[src/rtl/ip_tx_pkg.sv]
// Shared types and constants for the IP transmit arbiter.
package ip_tx_pkg;

  typedef enum logic [2:0] {
    IDLE  = 3'd0,
    CLR   = 3'd1,
    RUN   = 3'd2,
    DONE  = 3'd3,
    ABORT = 3'd4
  } state_t;

  localparam logic [7:0] PROTO_UDP  = 8'd17;
  localparam logic [7:0] PROTO_TCP  = 8'd6;
  localparam logic [3:0] IP_VERSION = 4'd4;
  localparam logic [3:0] IP_IHL     = 4'd5;

  // Per-packet header fields captured from the winning requester.
  typedef struct packed {
    logic [15:0] len;
    logic [15:0] checksum;
    logic [31:0] src_ip;
    logic [31:0] dest_ip;
  } hdr_t;

  function automatic logic [7:0] proto_of(input logic is_tcp);
    return is_tcp ? PROTO_TCP : PROTO_UDP;
  endfunction

endpackage

[src/rtl/ip_tx_arbiter_if.sv]
// Requester-side bundle between one transport encoder and the arbiter.
// master = transport encoder, slave = arbiter.
interface ip_tx_arbiter_if;
  logic        req;
  logic [15:0] len;
  logic [15:0] checksum;
  logic [31:0] src_ip;
  logic [31:0] dest_ip;
  logic [31:0] data;
  logic        data_av;
  logic        gnt;
  logic        done;

  modport master (
    output req, len, checksum, src_ip, dest_ip, data, data_av,
    input  gnt, done
  );

  modport slave (
    input  req, len, checksum, src_ip, dest_ip, data, data_av,
    output gnt, done
  );
endinterface

[src/rtl/ip_tx_arbiter_rr_arb2.sv]
// Two-way round-robin grant decision; purely combinational.
module rr_arb2 (
  input  logic [1:0] req,
  input  logic       rr_last,
  output logic       valid,
  output logic       sel
);

  // A lone requester wins; on a tie the one that was not served last wins.
  always_comb begin
    valid = |req;
    sel   = 1'b0;
    case (req)
      2'b01:   sel = 1'b0;
      2'b10:   sel = 1'b1;
      2'b11:   sel = ~rr_last;
      default: sel = 1'b0;
    endcase
  end

endmodule

[src/rtl/ip_tx_arbiter.sv]
// Shares one IP encoder between the UDP (port 0) and TCP (port 1) transport
// encoders: round-robin grant, encoder sequencing (reset, start, stream, fin),
// header/data muxing and the IP identification counter.
// Optional build macro IP_ARB_TIMEOUT_EN adds a RUN-state watchdog and the
// timeout_err output.
module ip_tx_arbiter
  import ip_tx_pkg::*;
#(
  parameter logic [15:0] ID_INIT = 16'h0000,
  parameter logic [7:0]  TTL     = 8'h40,
  parameter logic [7:0]  TOS     = 8'h00
`ifdef IP_ARB_TIMEOUT_EN
  ,
  parameter int          TIMEOUT_CYCLES = 1024
`endif
) (
  input  logic                  clk,
  input  logic                  reset,
  ip_tx_arbiter_if.slave        udp,
  ip_tx_arbiter_if.slave        tcp,
  output logic                  enc_reset,
  output logic                  enc_start,
  output logic                  enc_check,
  output logic [7:0]            enc_protocol,
  output logic [15:0]           enc_identification,
  output logic [7:0]            enc_ttl,
  output logic [7:0]            enc_tos,
  output logic [15:0]           enc_len,
  output logic [15:0]           enc_checksum,
  output logic [31:0]           enc_src_ip,
  output logic [31:0]           enc_dest_ip,
  output logic [31:0]           enc_data,
  output logic                  enc_data_av,
  input  logic                  enc_fin,
  output logic                  busy
`ifdef IP_ARB_TIMEOUT_EN
  ,
  output logic                  timeout_err
`endif
);

  state_t      state;
  state_t      state_nxt;
  logic        sel;
  logic        rr_last;
  logic        run_first;
  logic [15:0] ident;
  hdr_t        hdr;
  logic        arb_valid;
  logic        arb_sel;
  logic        hdr_on;
  logic        in_run;
  logic        active;

  rr_arb2 u_arb (
    .req     ({tcp.req, udp.req}),
    .rr_last (rr_last),
    .valid   (arb_valid),
    .sel     (arb_sel)
  );

`ifdef IP_ARB_TIMEOUT_EN
  logic [15:0] run_cnt;

  // Watchdog: cleared on the way into RUN, counts every RUN cycle.
  always_ff @(posedge clk or negedge reset) begin
    if (!reset) begin
      run_cnt <= '0;
    end else if (state == CLR) begin
      run_cnt <= '0;
    end else if (state == RUN) begin
      run_cnt <= run_cnt + 16'd1;
    end
  end

  assign timeout_err = (state == ABORT);
`endif

  // State register.
  always_ff @(posedge clk or negedge reset) begin
    if (!reset) begin
      state <= IDLE;
    end else begin
      state <= state_nxt;
    end
  end

  // Next-state decision.
  always_comb begin
    state_nxt = state;
    case (state)
      IDLE:  if (arb_valid) state_nxt = CLR;
      CLR:   state_nxt = RUN;
      RUN: begin
        if (enc_fin) begin
          state_nxt = DONE;
        end
`ifdef IP_ARB_TIMEOUT_EN
        else if (run_cnt == 16'(TIMEOUT_CYCLES - 1)) begin
          state_nxt = ABORT;
        end
`endif
      end
      DONE:    state_nxt = IDLE;
      ABORT:   state_nxt = IDLE;
      default: state_nxt = IDLE;
    endcase
  end

  // Control state: owner, fairness history, first-RUN marker, identification.
  always_ff @(posedge clk or negedge reset) begin
    if (!reset) begin
      sel       <= 1'b0;
      rr_last   <= 1'b1;
      run_first <= 1'b0;
      ident     <= ID_INIT;
    end else begin
      run_first <= (state == CLR);
      if (state == IDLE && arb_valid) begin
        sel <= arb_sel;
      end
      if (state == DONE) begin
        rr_last <= sel;
        ident   <= ident + 16'd1;
      end
      if (state == ABORT) begin
        rr_last <= sel;
      end
    end
  end

  // Header snapshot taken on grant; later requester changes are ignored.
  always_ff @(posedge clk) begin
    if (state == IDLE && arb_valid) begin
      hdr <= arb_sel ? hdr_t'{tcp.len, tcp.checksum, tcp.src_ip, tcp.dest_ip}
                     : hdr_t'{udp.len, udp.checksum, udp.src_ip, udp.dest_ip};
    end
  end

  assign hdr_on = (state != IDLE);
  assign in_run = (state == RUN);
  assign active = (state == CLR) || (state == RUN);

  assign udp.gnt  = active & ~sel;
  assign tcp.gnt  = active &  sel;
  assign udp.done = (state == DONE) & ~sel;
  assign tcp.done = (state == DONE) &  sel;

  assign enc_reset          = ~reset | (state == CLR) | (state == ABORT);
  assign enc_start          = in_run & run_first;
  assign enc_check          = hdr_on & sel;
  assign enc_protocol       = hdr_on ? proto_of(sel) : 8'd0;
  assign enc_identification = ident;
  assign enc_ttl            = TTL;
  assign enc_tos            = TOS;
  assign enc_len            = hdr_on ? hdr.len      : 16'd0;
  assign enc_checksum       = hdr_on ? hdr.checksum : 16'd0;
  assign enc_src_ip         = hdr_on ? hdr.src_ip   : 32'd0;
  assign enc_dest_ip        = hdr_on ? hdr.dest_ip  : 32'd0;
  assign enc_data           = in_run ? (sel ? tcp.data : udp.data) : 32'd0;
  assign enc_data_av        = in_run & (sel ? tcp.data_av : udp.data_av);
  assign busy               = hdr_on;

endmodule
[src/flat_wrapper.sv]
// flat-port wrapper written by rule: the top's interface ports become plain ports
module ip_tx_arbiter_flat import ip_tx_pkg::*;
#(
  parameter logic [15:0] ID_INIT = 16'h0000,
  parameter logic [7:0]  TTL     = 8'h40,
  parameter logic [7:0]  TOS     = 8'h00

)
  (clk, reset, enc_reset, enc_start, enc_check, enc_protocol, enc_identification, enc_ttl, enc_tos, enc_len, enc_checksum, enc_src_ip, enc_dest_ip, enc_data, enc_data_av, enc_fin, busy, udp_req, udp_len, udp_checksum, udp_src_ip, udp_dest_ip, udp_data, udp_data_av, udp_gnt, udp_done, tcp_req, tcp_len, tcp_checksum, tcp_src_ip, tcp_dest_ip, tcp_data, tcp_data_av, tcp_gnt, tcp_done);
  ip_tx_arbiter_if udp_i ();
  ip_tx_arbiter_if tcp_i ();
  input  logic clk;
  input  logic reset;
  output logic enc_reset;
  output logic enc_start;
  output logic enc_check;
  output logic [7:0] enc_protocol;
  output logic [15:0] enc_identification;
  output logic [7:0] enc_ttl;
  output logic [7:0] enc_tos;
  output logic [15:0] enc_len;
  output logic [15:0] enc_checksum;
  output logic [31:0] enc_src_ip;
  output logic [31:0] enc_dest_ip;
  output logic [31:0] enc_data;
  output logic enc_data_av;
  input  logic enc_fin;
  output logic busy;
  input wire logic [$bits(udp_i.req)-1:0] udp_req;
  input wire logic [$bits(udp_i.len)-1:0] udp_len;
  input wire logic [$bits(udp_i.checksum)-1:0] udp_checksum;
  input wire logic [$bits(udp_i.src_ip)-1:0] udp_src_ip;
  input wire logic [$bits(udp_i.dest_ip)-1:0] udp_dest_ip;
  input wire logic [$bits(udp_i.data)-1:0] udp_data;
  input wire logic [$bits(udp_i.data_av)-1:0] udp_data_av;
  output wire logic [$bits(udp_i.gnt)-1:0] udp_gnt;
  output wire logic [$bits(udp_i.done)-1:0] udp_done;
  input wire logic [$bits(tcp_i.req)-1:0] tcp_req;
  input wire logic [$bits(tcp_i.len)-1:0] tcp_len;
  input wire logic [$bits(tcp_i.checksum)-1:0] tcp_checksum;
  input wire logic [$bits(tcp_i.src_ip)-1:0] tcp_src_ip;
  input wire logic [$bits(tcp_i.dest_ip)-1:0] tcp_dest_ip;
  input wire logic [$bits(tcp_i.data)-1:0] tcp_data;
  input wire logic [$bits(tcp_i.data_av)-1:0] tcp_data_av;
  output wire logic [$bits(tcp_i.gnt)-1:0] tcp_gnt;
  output wire logic [$bits(tcp_i.done)-1:0] tcp_done;
  assign udp_i.req = udp_req;
  assign udp_i.len = udp_len;
  assign udp_i.checksum = udp_checksum;
  assign udp_i.src_ip = udp_src_ip;
  assign udp_i.dest_ip = udp_dest_ip;
  assign udp_i.data = udp_data;
  assign udp_i.data_av = udp_data_av;
  assign udp_gnt = udp_i.gnt;
  assign udp_done = udp_i.done;
  assign tcp_i.req = tcp_req;
  assign tcp_i.len = tcp_len;
  assign tcp_i.checksum = tcp_checksum;
  assign tcp_i.src_ip = tcp_src_ip;
  assign tcp_i.dest_ip = tcp_dest_ip;
  assign tcp_i.data = tcp_data;
  assign tcp_i.data_av = tcp_data_av;
  assign tcp_gnt = tcp_i.gnt;
  assign tcp_done = tcp_i.done;
  ip_tx_arbiter #(.ID_INIT(ID_INIT), .TTL(TTL), .TOS(TOS)) u_core (.clk(clk), .reset(reset), .udp(udp_i), .tcp(tcp_i), .enc_reset(enc_reset), .enc_start(enc_start), .enc_check(enc_check), .enc_protocol(enc_protocol), .enc_identification(enc_identification), .enc_ttl(enc_ttl), .enc_tos(enc_tos), .enc_len(enc_len), .enc_checksum(enc_checksum), .enc_src_ip(enc_src_ip), .enc_dest_ip(enc_dest_ip), .enc_data(enc_data), .enc_data_av(enc_data_av), .enc_fin(enc_fin), .busy(busy));
endmodule
[config.mk]
export PLATFORM = ihp-sg13g2
export DESIGN_NAME = ip_tx_arbiter_flat
export DESIGN_NICKNAME = d
export VERILOG_FILES = /design/src/rtl/ip_tx_pkg.sv /design/src/rtl/ip_tx_arbiter_if.sv /design/src/rtl/ip_tx_arbiter_rr_arb2.sv /design/src/rtl/ip_tx_arbiter.sv /design/src/flat_wrapper.sv
export SDC_FILE = /design/constraint.sdc
export NUM_CORES = 1
export LEC_CHECK = 0
export BUFFER_PORTS_ARGS = -buffer_cell sg13g2_buf_2
export CORE_UTILIZATION = 40
export CTS_CLUSTER_SIZE = 8
export DETAILED_ROUTE_END_ITERATION = 12
export GPL_ROUTABILITY_DRIVEN = 0
export HOLD_SLACK_MARGIN = 0.1
export PLACE_DENSITY = 0.75
export RECOVER_POWER = 25
export SLEW_MARGIN = 10
export SYNTH_ARGS = -nofsm -noshare
export SYNTH_HDL_FRONTEND = slang
export SYNTH_SLANG_ARGS = --single-unit
export TNS_END_PERCENT = 100
[constraint.sdc]
create_clock -name clk -period 1.1 [get_ports clk]
set_clock_uncertainty 0.15 [all_clocks]
set_input_delay 0.055 -clock clk [delete_from_list [all_inputs] [get_ports clk]]
set_output_delay 0.055 -clock clk [all_outputs]
set_load 0.01 [all_outputs]
==> Word level (Yosys, flattened, before mapping) <==
Cells that the tools add are included.
{ "totals": {"register_bits": 118, "output_inout_bits": 177} }
{ "op_classes": {"n_addsub": 1, "eq_ne": 8, "mux": 16, "n_bitwise": 12, "reduce_logical": 7} }
{ "op_table": {"columns": ["op", "count"], "rows": [
  ["32-bit two-way mux", 4],
  ["96-bit two-way mux", 1],
  ["16-bit two-way mux", 2],
  ["16-bit by 1-bit adder with 16-bit output, second input constant", 1],
  ["3-bit case mux with 3 select lines", 1],
  ["8-bit two-way mux", 1],
  ["1-bit AND", 7],
  ["3-bit by 2-bit equality test with 1-bit output, second input constant", 2],
  ["3-bit two-way mux", 2],
  ["5-bit two-way mux", 1],
  ["2-bit equality test, second input constant", 2],
  ["3-bit by 1-bit equality test with 1-bit output, second input constant", 1],
  ["3-bit equality test, second input constant", 1],
  ["3-bit logical NOT", 1],
  ["1-bit two-way mux", 3],
  ["1-bit NOT", 3],
  ["3-bit nonzero test", 1],
  ["2-bit by 1-bit inequality test with 1-bit output, second input constant", 1],
  ["2-bit inequality test, second input constant", 1],
  ["1-bit OR", 2],
  ["1-bit case mux with 2 select lines", 1],
  ["2-bit AND reduction", 1],
  ["2-bit nonzero test", 1],
  ["2-bit OR reduction", 1],
  ["2 further kinds", 2]
]} }

==> Logic depth before layout (Yosys ltp) <==
Gate-level depths: netlist of run 1.
{ "depth": {"ltp_word": 3, "depth_mapped": 8, "ltp_nobuf": 4} }

==> Modules after synthesis <==
From an unflattened synthesis of run 1, not the netlist that was laid out.
{ "unflattened": {"cells_unflattened": 855, "hier_area_um2": 12252.6} }
{ "by_module_without_submodules": {"columns": ["mod", "instances", "cells_per_inst", "area_each_um2"], "rows": [
  ["ip_tx_arbiter", 1, 852, 12229.1],
  ["rr_arb2", 1, 3, 23.6]
]} }

==> Least setup slack after synthesis of run 1 <==
OpenSTA, ideal clock, no wires.
{ "synth_path": {"path_kind": "flip-flop to flip-flop", "startpoint": "reg u_core.state[1]", "endpoint": "reg u_core.ident[10], in the netlist u_core.enc_identification[10]", "arrival_ns": 0.980, "required_time_ns": 0.826, "slack_ns": -0.154, "path_stages_with_launch": 6, "path_cell_list": "dfrbpq_1 buf_8 nand4_1 nor3_2 and4_1 xor2_1"} }
{ "synth_between": {"elab_chain_cells": 1} }
{ "synth_lines": {"columns": ["item", "line_no", "text"], "rows": [
  ["start: declaration", "ip_tx_arbiter.sv:42", "state_t state;"],
  ["start signal: assignment", "ip_tx_arbiter.sv:84", "state <= state_nxt;"],
  ["3-bit by 2-bit equality test with 1-bit output", "ip_tx_arbiter.sv:122", "if (state == DONE) begin"],
  ["end signal: assignment", "ip_tx_arbiter.sv:124", "ident <= ident + 16'd1;"],
  ["end: declaration", "ip_tx_arbiter.sv:47", "logic [15:0] ident;"]
]} }
No other way between the ends.
A chain may end at the register's enable or synchronous reset.

==> Worst setup path in the final report of run 1 <==
{ "layout_path": {"startpoint": "reg u_core.state[0]", "endpoint": "out enc_dest_ip[16]"} }
{ "layout_between": {"elab_chain_cells": 2} }
{ "layout_lines": {"columns": ["item", "line_no", "text"], "rows": [
  ["3-bit nonzero test", "ip_tx_arbiter.sv:140", "assign hdr_on = (state != IDLE);"],
  ["32-bit two-way mux", "ip_tx_arbiter.sv:159", "assign enc_dest_ip = hdr_on ? hdr.dest_ip : 32'd0;"],
  ["end: declaration", "flat_wrapper.sv:24", "output logic [31:0] enc_dest_ip;"]
]} }
No other way between the ends.

==> results of run 1 <==
-- final cells by class --
class	count	area (µm²)
Timing Repair Buffer	769	10700
Clock inverter	11	59.9
Tie cell	116	842
Clock buffer	49	1500
Sequential cell	117	5740
Multi-Input combinational cell	446	6050
Fill cell	842	4760
Inverter	6	34.5
-- cells by family after synthesis --
logic type      Yosys count  synth area share [%]
flops                   117                  47.0
other cells               2                 0.119
mux                     192                  28.5
compound gates           38                  2.82
buf+inv                  75                  5.35
simple gates            200                  14.3
xor+xnor                 16                  1.90
-- worst max-delay path, stage by stage, from the launching register on --
cell	delay [ns]
dfrbpq_2	0.20
buf_2	0.09
nor2_2	0.08
inv_2	0.05
buf_8	0.09
buf_16	0.09
buf_16	0.08
buf_16	0.07
and2_1	0.10
buf_8	0.09
-- how the worst max path moves through the flow --
stage / startpoint / endpoint / slack [ns] / cells after the start
2_1_floorplan: u_core.state[1] / u_core.enc_identification[10] / -0.11 / 5
3_3_place_gp: u_core.state[1] / enc_len[10] / -0.11 / 8
3_5_place_dp: u_core.state[1] / enc_checksum[6] / -0.16 / 8
4_1_cts: u_core.state[0] / enc_data[21] / -0.36 / 7
5_1_grt: u_core.state[0] / enc_dest_ip[16] / -0.47 / 9
6_report: u_core.state[0] / enc_dest_ip[16] / -0.40 / 9
-- metrics by stage --
| stage | std cells | hold slack, ns | instance area [µm²] | power (mW) | setup WS, ns |
|---|---|---|---|---|---|
| floorplan | 754 | 0.00141 | 13100 | 14.4 | -0.115 |
| global placement | 1213 | 0.106 | 17600 | 18.5 | -0.115 |
| detailed placement | 1213 | 0.105 | 17600 | 18.7 | -0.156 |
| CTS | 1491 | 0.110 | 24000 | 28.1 | -0.361 |
| global route | 1514 | 0.153 | 24900 | 31.4 | -0.472 |
| finish | 1514 | 0.133 | 24900 | 30.3 | -0.395 |
-- flip-flops by register name, summed over array words and instances (netlist names) --
register                   flops
u_core.hdr                    96
u_core.enc_identification     16
u_core.state                   2
u_core.rr_last                 1
u_core.run_first               1
u_core.sel                     1
-- power by group through the flow --
stage / clock, mW / sequential [mW] / combinational (mW)
CTS: 6.08 / 9.16 / 12.9
global route: 6.40 / 9.42 / 15.6
detailed placement: 0 / 9.19 / 9.49
finish: 6.11 / 9.27 / 14.9
floorplan: 0 / 8.95 / 5.42
global placement: 0 / 9.12 / 9.40
-- metal layers --
metal   GRT usage, %  share of wire [%]  vias to the layer above
Metal1             -                  -                     3858
Metal2          37.6                 55                     4054
Metal5             0              0.016                        -
Metal3          19.8                 39                      362
Metal4          1.93                6.7                        2
-- cells in the final DEF, fill, tap and decap left out, drive strengths merged, types with 19 or more instances in the layout --
master / instances
a21oi: 35
tielo: 19
dlygate4sd3: 196
dfrbpq: 117
tiehi: 97
buf: 622
and2: 100
mux2: 192
nand2b: 35
nand2: 43
-- what timing repair did --
| action | CTS | global route |
|---|---|---|
| endpoints found under the setup margin | 250 | 253 |
| setup buffers | 28 | 30 |
| gates resized for setup | 154 | 72 |
| pin swaps | 6 | 6 |
| hold buffers | 196 | 0 |
| cloned | 0 | 0 |
| endpoints found under the hold margin | 119 | 0 |
==> key figures, run 1 <==
Yosys
  – Cell accounting for the most synthesized area: dfrbpq_1
  – Synth top area share: 47.0%
  – Mapped Cells: 640
  – Register area share after synthesis: 47.0%
  – Distinct cells, synth: 23
  – Yosys reg bits: 117
  – Predominant post-synthesis flop cell: dfrbpq_1
  – Mapped cell area: 0.0122 mm²
  – Most common cell in the synthesized netlist: mux2_1
  – Commonest cells post-synth: 192 x mux2_1, 117 x dfrbpq_1, 100 x and2_1
  – Avg Cell Area, Syn: 19.1 µm²
  – Synth top area cells: dfrbpq_1 47%, mux2_1 29%, and2_1 7.4%
  – Synth Warn #: 1

Power
  – Clk pwr share: 20.2%
  – Internal Power: 22.1 mW
  – IR Drop Worst-Case VDD: 0.0153 V
  – Switching Share: 27.1%
  – Seq pwr share: 30.6%
  – Combinational share of power: 49.2%
  – Switching power: 8.20 mW
  – Power Dens Cells: 1220 mW/mm²
  – P_leak: 658 nW

Setup path
  – Worst r2r src: u_core.state[0]
  – Worst-case reg-to-reg path depth: 11
  – R2R setup slack: -0.32 ns
  – Critical Path Sink Type: output pin
  – Crit Path Max Fanout: 6
  – CP required: 0.89 ns
  – Crit path kind: register to output pin
  – Crit start category: register
  – Worst R2R End: u_core.hdr[9]
  – Critical Path AT: 1.29 ns

Clocking
  – Clk root buf: buf_8
  – CTS tree: built
  – Clock transition at path regs: 0.03 ns
  – Clk sink count: 117
  – Clock Tree Buf Depth: 3
  – H-tree depth: 5
  – Clock latency on the worst-skew pair: 0.36 ns
  – Num CTS Buffers: 49

Detailed routing
  – Detailed-route DRC error count: 0
  – TritonRoute pass-1 iters: 5
  – Wire length on Metal4: 3380 µm
  – Metal3 WL: 19600 µm
  – Detailed-routing wirelength on Metal2: 27600 µm
  – DR WL/cell: 33.4 µm
  – Detailed Route Iter0 Violations: 542
  – Post-route ant nets: 0
  – Via-to-Cell Ratio: 5.47
  – Routed WL: 50600 µm
  – Via Count: 8276

GRT
  – Initial antenna violation count: 0
  – Vias in the first global route: 8488
  – Total Routing Usage GR: 14.2%
  – First-pass GRT wire length: 69800 µm
  – Largest net degree at the start of global routing: 17
  – GRT Residual Overflow: 0

Outcome
  – Status: finished, violations left
  – Failing checks: max-fanout violations, negative setup slack

Min path
  – Tightest Hold Check Type: register to register
  – Startpoint of the worst hold path: u_core.enc_identification[15]
  – Hold Path Depth: 1
  – Worst min-delay path endpoint: u_core.enc_identification[15]

STA
  – Final min period: 1.50 ns
  – Setup violators final: 253
  – RSZ-0062 raised after global routing: yes
  – Max-fanout violation count: 1
  – PnR worst setup slack: -0.395 ns
  – Setup TNS: -71.32 ns
  – Worst slew pin tran: 0.216 ns
  – Crit share post-route: 136%
  – Final Hold Viols: 0
  – Fmax: 0.669 GHz
  – Max Transition Viols Final: 0
  – Slew margin rel.: 91.4%

Layout
  – Diode count: 0
  – Share of layout cells above drive strength 1: 41.8%
  – Final nets: 1768
  – Layout Area Growth over Synthesis: 104%
  – Post-layout util: 84.0%

Floorplan
  – Die Y: 210 µm
  – Row cnt: 45
  – Ports: 440
  – Initial core utilization: 41.2%
  – Chip width: 210 µm
  – Core area: 0.0296 mm²
  – N_taps: 0
  – Full die area: 0.0440 mm²

Place
  – HPWL after detailed placement: 29400 µm
  – PortBufs: 419

Job
  – Max_cap viols: 0
Note: power is estimated with default switching activity, not from simulation.
==> run 2: changes to the inputs <==
--- a/config.mk
+++ b/config.mk
@@ -13,6 +13,7 @@
 export HOLD_SLACK_MARGIN = 0.1
 export PLACE_DENSITY = 0.75
 export RECOVER_POWER = 25
+export SETUP_SLACK_MARGIN = 0.02
 export SLEW_MARGIN = 10
 export SYNTH_ARGS = -nofsm -noshare
 export SYNTH_HDL_FRONTEND = slang
==> key figures, run 2 (synthesis results as in run 1) <==
Setup path
  – Critical Path Sink Type: output pin
  – Critical Path AT: 1.29 ns
  – CP required: 0.89 ns
  – Crit path kind: register to output pin
  – Crit Path Max Fanout: 6
  – Crit start category: register

GRT
  – Initial antenna violation count: 0
  – Largest net degree at the start of global routing: 17
  – Vias in the first global route: 8488
  – First-pass GRT wire length: 69800 µm
  – Total Routing Usage GR: 14.2%
  – GRT Residual Overflow: 0

Clocking
  – Clk root buf: buf_8
  – Clock transition at path regs: 0.03 ns
  – CTS tree: built
  – H-tree depth: 5
  – Clock Tree Buf Depth: 3
  – Num CTS Buffers: 49
  – Clock latency on the worst-skew pair: 0.36 ns
  – Clk sink count: 117

Floorplan
  – Ports: 440
  – Die Y: 210 µm
  – Row cnt: 45
  – Full die area: 0.0440 mm²
  – Initial core utilization: 41.2%
  – Core area: 0.0296 mm²
  – N_taps: 0
  – Chip width: 210 µm

Layout
  – Top reg by flops: u_core.hdr
  – Post-layout util: 84.0%
  – Leading cell type in the layout, fill and taps excluded: buf_2
  – Diode count: 0
  – Post-Layout Inst Area: 0.0249 mm²
  – Max reg flops: 96
  – Layout Area Growth over Synthesis: 104%
  – Most frequent cells in the layout: 430 x buf_2, 196 x dlygate4sd3_1, 192 x mux2_1
  – Non-filler cells in the finished layout: 1514
  – Share of layout cells above drive strength 1: 41.8%
  – Final nets: 1768

Min path
  – Tightest Hold Check Type: register to register

Power
  – Power Dens Cells: 1220 mW/mm²
  – Final Power: 30.3 mW
  – Clk pwr share: 20.2%
  – IR Drop Worst-Case VDD: 0.0153 V
  – Combinational share of power: 49.2%
  – Internal Power: 22.1 mW
  – Switching power: 8.20 mW
  – Switching Share: 27.1%
  – Seq pwr share: 30.6%
  – P_leak: 658 nW

Place
  – DP Cell Count: 1213
  – Setup Slack @ Placement: -0.156 ns
  – HPWL after detailed placement: 29400 µm
  – PortBufs: 419
  – Placed cell area: 0.0176 mm²

Detailed routing
  – Routed WL: 50600 µm
  – Detailed-routing wirelength on Metal2: 27600 µm
  – Detailed Route Iter0 Violations: 542
  – DR WL/cell: 33.4 µm
  – Via-to-Cell Ratio: 5.47
  – Via Count: 8276
  – Metal3 WL: 19600 µm
  – Wire length on Metal4: 3380 µm
  – TritonRoute pass-1 iters: 5
  – Post-route ant nets: 0
  – Detailed-route DRC error count: 0

STA
  – Fmax: 0.669 GHz
  – Worst slew pin tran: 0.216 ns
  – PnR worst setup slack: -0.395 ns
  – Slew margin rel.: 91.4%
  – Setup TNS: -71.32 ns
  – Max Transition Viols Final: 0
  – Final Hold Viols: 0
  – Setup violators final: 253
  – Hold_ws: 0.133 ns
  – Crit share post-route: 136%
  – Final min period: 1.50 ns
  – Max-fanout violation count: 1
  – RSZ-0062 raised after global routing: yes

Outcome
  – Status: finished, violations left
  – Failing checks: max-fanout violations, negative setup slack

Job
  – Max_cap viols: 0
## run 2: cell counts in the layout (fill, tap and decap cells not counted)
Identical to the previous run, type by type.
## run 2: worst paths after layout
path | start | endpoint | slack [ns] | depth (start not counted)
min in group asynchronous | reset | u_core.enc_identification[7] | 0.19 | 2
min reg2reg | u_core.enc_identification[15] | u_core.enc_identification[15] | 0.13 | 1
max | u_core.state[0] | enc_dest_ip[16] | -0.40 | 9
max in group asynchronous | reset | u_core.enc_identification[5] | 0.32 | 3
max reg2reg | u_core.state[0] | u_core.hdr[9] | -0.32 | 11
min | u_core.enc_identification[15] | u_core.enc_identification[15] | 0.13 | 1
## run 2: worst max-delay path, stage by stage (launching register included)
cell and delay [ns]:
dfrbpq_2 0.20, buf_2 0.09, nor2_2 0.08, inv_2 0.05, buf_8 0.09, buf_16 0.09, buf_16 0.08, buf_16 0.07
and2_1 0.10, buf_8 0.09
## run 2: what timing repair did
action / in CTS / in global routing
pin swaps: 6 / 6
gates resized for setup: 154 / 72
setup buffers: 28 / 30
hold buffers: 196 / 0
setup endpoints to repair: 250 / 253
endpoints found under the hold margin: 119 / 0
## run 2: cell type report
| cell class | count | area [µm²] |
|---|---|---|
| Fill cell | 842 | 4760 |
| Sequential cell | 117 | 5740 |
| Clock buffer | 49 | 1500 |
| Timing Repair Buffer | 769 | 10700 |
| Multi-Input combinational cell | 446 | 6050 |
| Tie cell | 116 | 842 |
| Inverter | 6 | 34.5 |
| Clock inverter | 11 | 59.9 |
## run 2: power groups by stage
| stage | combinational (mW) | sequential [mW] | clock [mW] |
|---|---|---|---|
| 2_1_floorplan | 5.42 | 8.95 | 0 |
| 6_report | 14.9 | 9.27 | 6.11 |
| 5_1_grt | 15.6 | 9.42 | 6.40 |
| 3_3_place_gp | 9.40 | 9.12 | 0 |
| 4_1_cts | 12.9 | 9.16 | 6.08 |
| 3_5_place_dp | 9.49 | 9.19 | 0 |
## run 2: per-layer routing
layer,share of wire [%],track usage [%],vias up
Metal1,-,-,3858
Metal2,55,37.6,4054
Metal3,39,19.8,362
Metal4,6.7,1.93,2
Metal5,0.016,0,-
==> run 3: changes to the inputs <==
--- a/config.mk
+++ b/config.mk
@@ -6,10 +6,12 @@
 export NUM_CORES = 1
 export LEC_CHECK = 0
 export BUFFER_PORTS_ARGS = -buffer_cell sg13g2_buf_2
+export CORE_MARGIN = 24
 export CORE_UTILIZATION = 40
 export CTS_CLUSTER_SIZE = 8
 export DETAILED_ROUTE_END_ITERATION = 12
 export GPL_ROUTABILITY_DRIVEN = 0
+export GPL_TIMING_DRIVEN = 0
 export HOLD_SLACK_MARGIN = 0.1
 export PLACE_DENSITY = 0.75
 export RECOVER_POWER = 25
==> key figures, run 3 (synthesis results as in run 1) <==
Outcome
  – Status: finished, violations left
  – Failing checks: max-fanout violations, negative setup slack

STA
  – Setup TNS: -62.97 ns
  – Setup violators final: 249
  – PnR worst setup slack: -0.369 ns
  – Final Hold Viols: 0
  – RSZ-0062 raised after global routing: yes
  – Slew margin rel.: 90.7%
  – Fmax: 0.681 GHz
  – Worst slew pin tran: 0.233 ns
  – Max-fanout violation count: 1
  – Final min period: 1.47 ns
  – Crit share post-route: 134%
  – Max Transition Viols Final: 0

GRT
  – Initial antenna violation count: 0
  – GR Util Metal3: 19.7%
  – Total Routing Usage GR: 14.8%
  – Largest net degree at the start of global routing: 17
  – Vias in the first global route: 8728
  – Metal4 usage: 2.71%
  – GRT Residual Overflow: 0
  – Metal2 usage: 39.3%
  – Grt peak-use layer: Metal2
  – First-pass GRT wire length: 78300 µm

Floorplan
  – Initial core utilization: 41.2%
  – Full die area: 0.0496 mm²
  – Ports: 440
  – Die Y: 223 µm
  – Row cnt: 45
  – N_taps: 0
  – Chip width: 223 µm
  – Core area: 0.0296 mm²

Min path
  – Hold Path Depth: 7
  – Tightest Hold Check Type: input pin to register
  – Startpoint of the worst hold path: tcp_req
  – Worst min-delay path endpoint: u_core.sel

Detailed routing
  – Post-route ant nets: 0
  – Detailed-route DRC error count: 0
  – TritonRoute pass-1 iters: 4
  – Routed WL: 61400 µm
  – Detailed Route Iter0 Violations: 675
  – DR WL/cell: 39.6 µm
  – Via-to-Cell Ratio: 5.76
  – Via Count: 8935

Layout
  – Final nets: 1804
  – Top reg by flops: u_core.hdr
  – Diode count: 0
  – Max reg flops: 96
  – Most frequent cells in the layout: 410 x buf_2, 196 x dlygate4sd3_1, 192 x mux2_1
  – Layout Area Growth over Synthesis: 113%
  – Share of layout cells above drive strength 1: 42.1%
  – Non-filler cells in the finished layout: 1550
  – Leading cell type in the layout, fill and taps excluded: buf_2
  – Post-Layout Inst Area: 0.0260 mm²

Setup path
  – R2R setup slack: -0.29 ns
  – Crit start category: register
  – Critical Path Sink Type: output pin
  – Crit Path Max Fanout: 8
  – Worst-case reg-to-reg path depth: 8
  – CP required: 0.89 ns
  – Critical Path AT: 1.26 ns
  – Worst r2r src: u_core.rr_last
  – Worst R2R End: u_core.hdr[88]
  – Crit path kind: register to output pin

Place
  – Placed cell area: 0.0172 mm²
  – HPWL after detailed placement: 33800 µm
  – DP Cell Count: 1220
  – PortBufs: 419

Power
  – P_leak: 628 nW
  – Power Dens Cells: 1210 mW/mm²
  – IR Drop Worst-Case VDD: 0.0216 V

Clocking
  – Clk root buf: buf_8
  – Clock transition at path regs: 0.02 ns
  – H-tree depth: 5
  – Clock latency on the worst-skew pair: 0.36 ns
  – Num CTS Buffers: 49
  – CTS tree: built
  – Clock Tree Buf Depth: 3
  – Clk sink count: 117

Job
  – Max_cap viols: 0
run 3: cell types whose count changed in the layout (fill, tap and decap cells not counted), moves of 3 or more:
cell,before,now
buf_1,47,70
buf_4,4,7
buf_8,80,94
buf_2,430,410
buf_16,61,77
and2_1,95,90
and2_2,5,10
run 3: power breakdown:
| part | total (mW) | internal, mW | switching, mW |
|---|---|---|---|
| combinational | 15.9 | 9.63 | 6.25 |
| clock | 6.15 | 4.33 | 1.82 |
| sequential | 9.37 | 8.49 | 0.886 |
| total | 31.4 | 22.4 | 8.96 |
run 3: worst max path at each step:
stage                                from                       endpoint  slack [ns]  cells after the start
after global placement     u_core.rr_last                 u_core.hdr[78]       -0.47                      6
after floorplan           u_core.state[1]  u_core.enc_identification[10]       -0.11                      5
after CTS                 u_core.state[1]                 enc_dest_ip[7]       -0.41                     10
after detailed placement   u_core.rr_last                 u_core.hdr[78]       -0.92                      8
after global routing      u_core.state[0]                   enc_data[17]       -0.43                      7
final                     u_core.state[0]                   enc_data[17]       -0.37                      7
run 3: stage by stage:
step	utilization, %	hold slack (ns)	power [mW]	setup slack [ns]
3_3_place_gp	57.0	0.0983	18.1	-0.471
4_1_cts	84.5	0.108	28.9	-0.406
6_report	87.7	0.0909	31.4	-0.369
5_1_grt	87.7	0.110	32.4	-0.428
3_5_place_dp	58.1	0.102	18.6	-0.921
2_1_floorplan	-	0.00141	14.4	-0.115
run 3: worst max-delay path, stage by stage (launching register included):
cell and delay, ns:
dfrbpq_2 0.19, buf_8 0.08, nand2b_2 0.13, buf_8 0.12, buf_16 0.09, buf_16 0.08
a21oi_2 0.08, buf_2 0.11
run 3: per-layer routing:
layer   vias to the layer above  wire (µm)
Metal1                     3934          -
Metal2                     4448      32900
Metal3                      547      23100
Metal4                        6       5420
Metal5                        -         23
run 3: final cells by class:
type	instances	area, µm²
repair buffers	746	10400
multi-input cells	446	6060
flip-flops and latches	117	5740
fillers	730	3660
clock buffers	49	1500
plain buffers	59	1370
tie cells	116	842
clock inverters	11	59.9
inverters	6	34.5
run 3: timing repair:
item / in CTS / in global routing
endpoints found under the setup margin: 248 / 252
pin swaps: 10 / 11
gates resized for setup: 309 / 87
hold buffers: 196 / 1
endpoints found under the hold margin: 111 / 2
setup buffers: 55 / 44
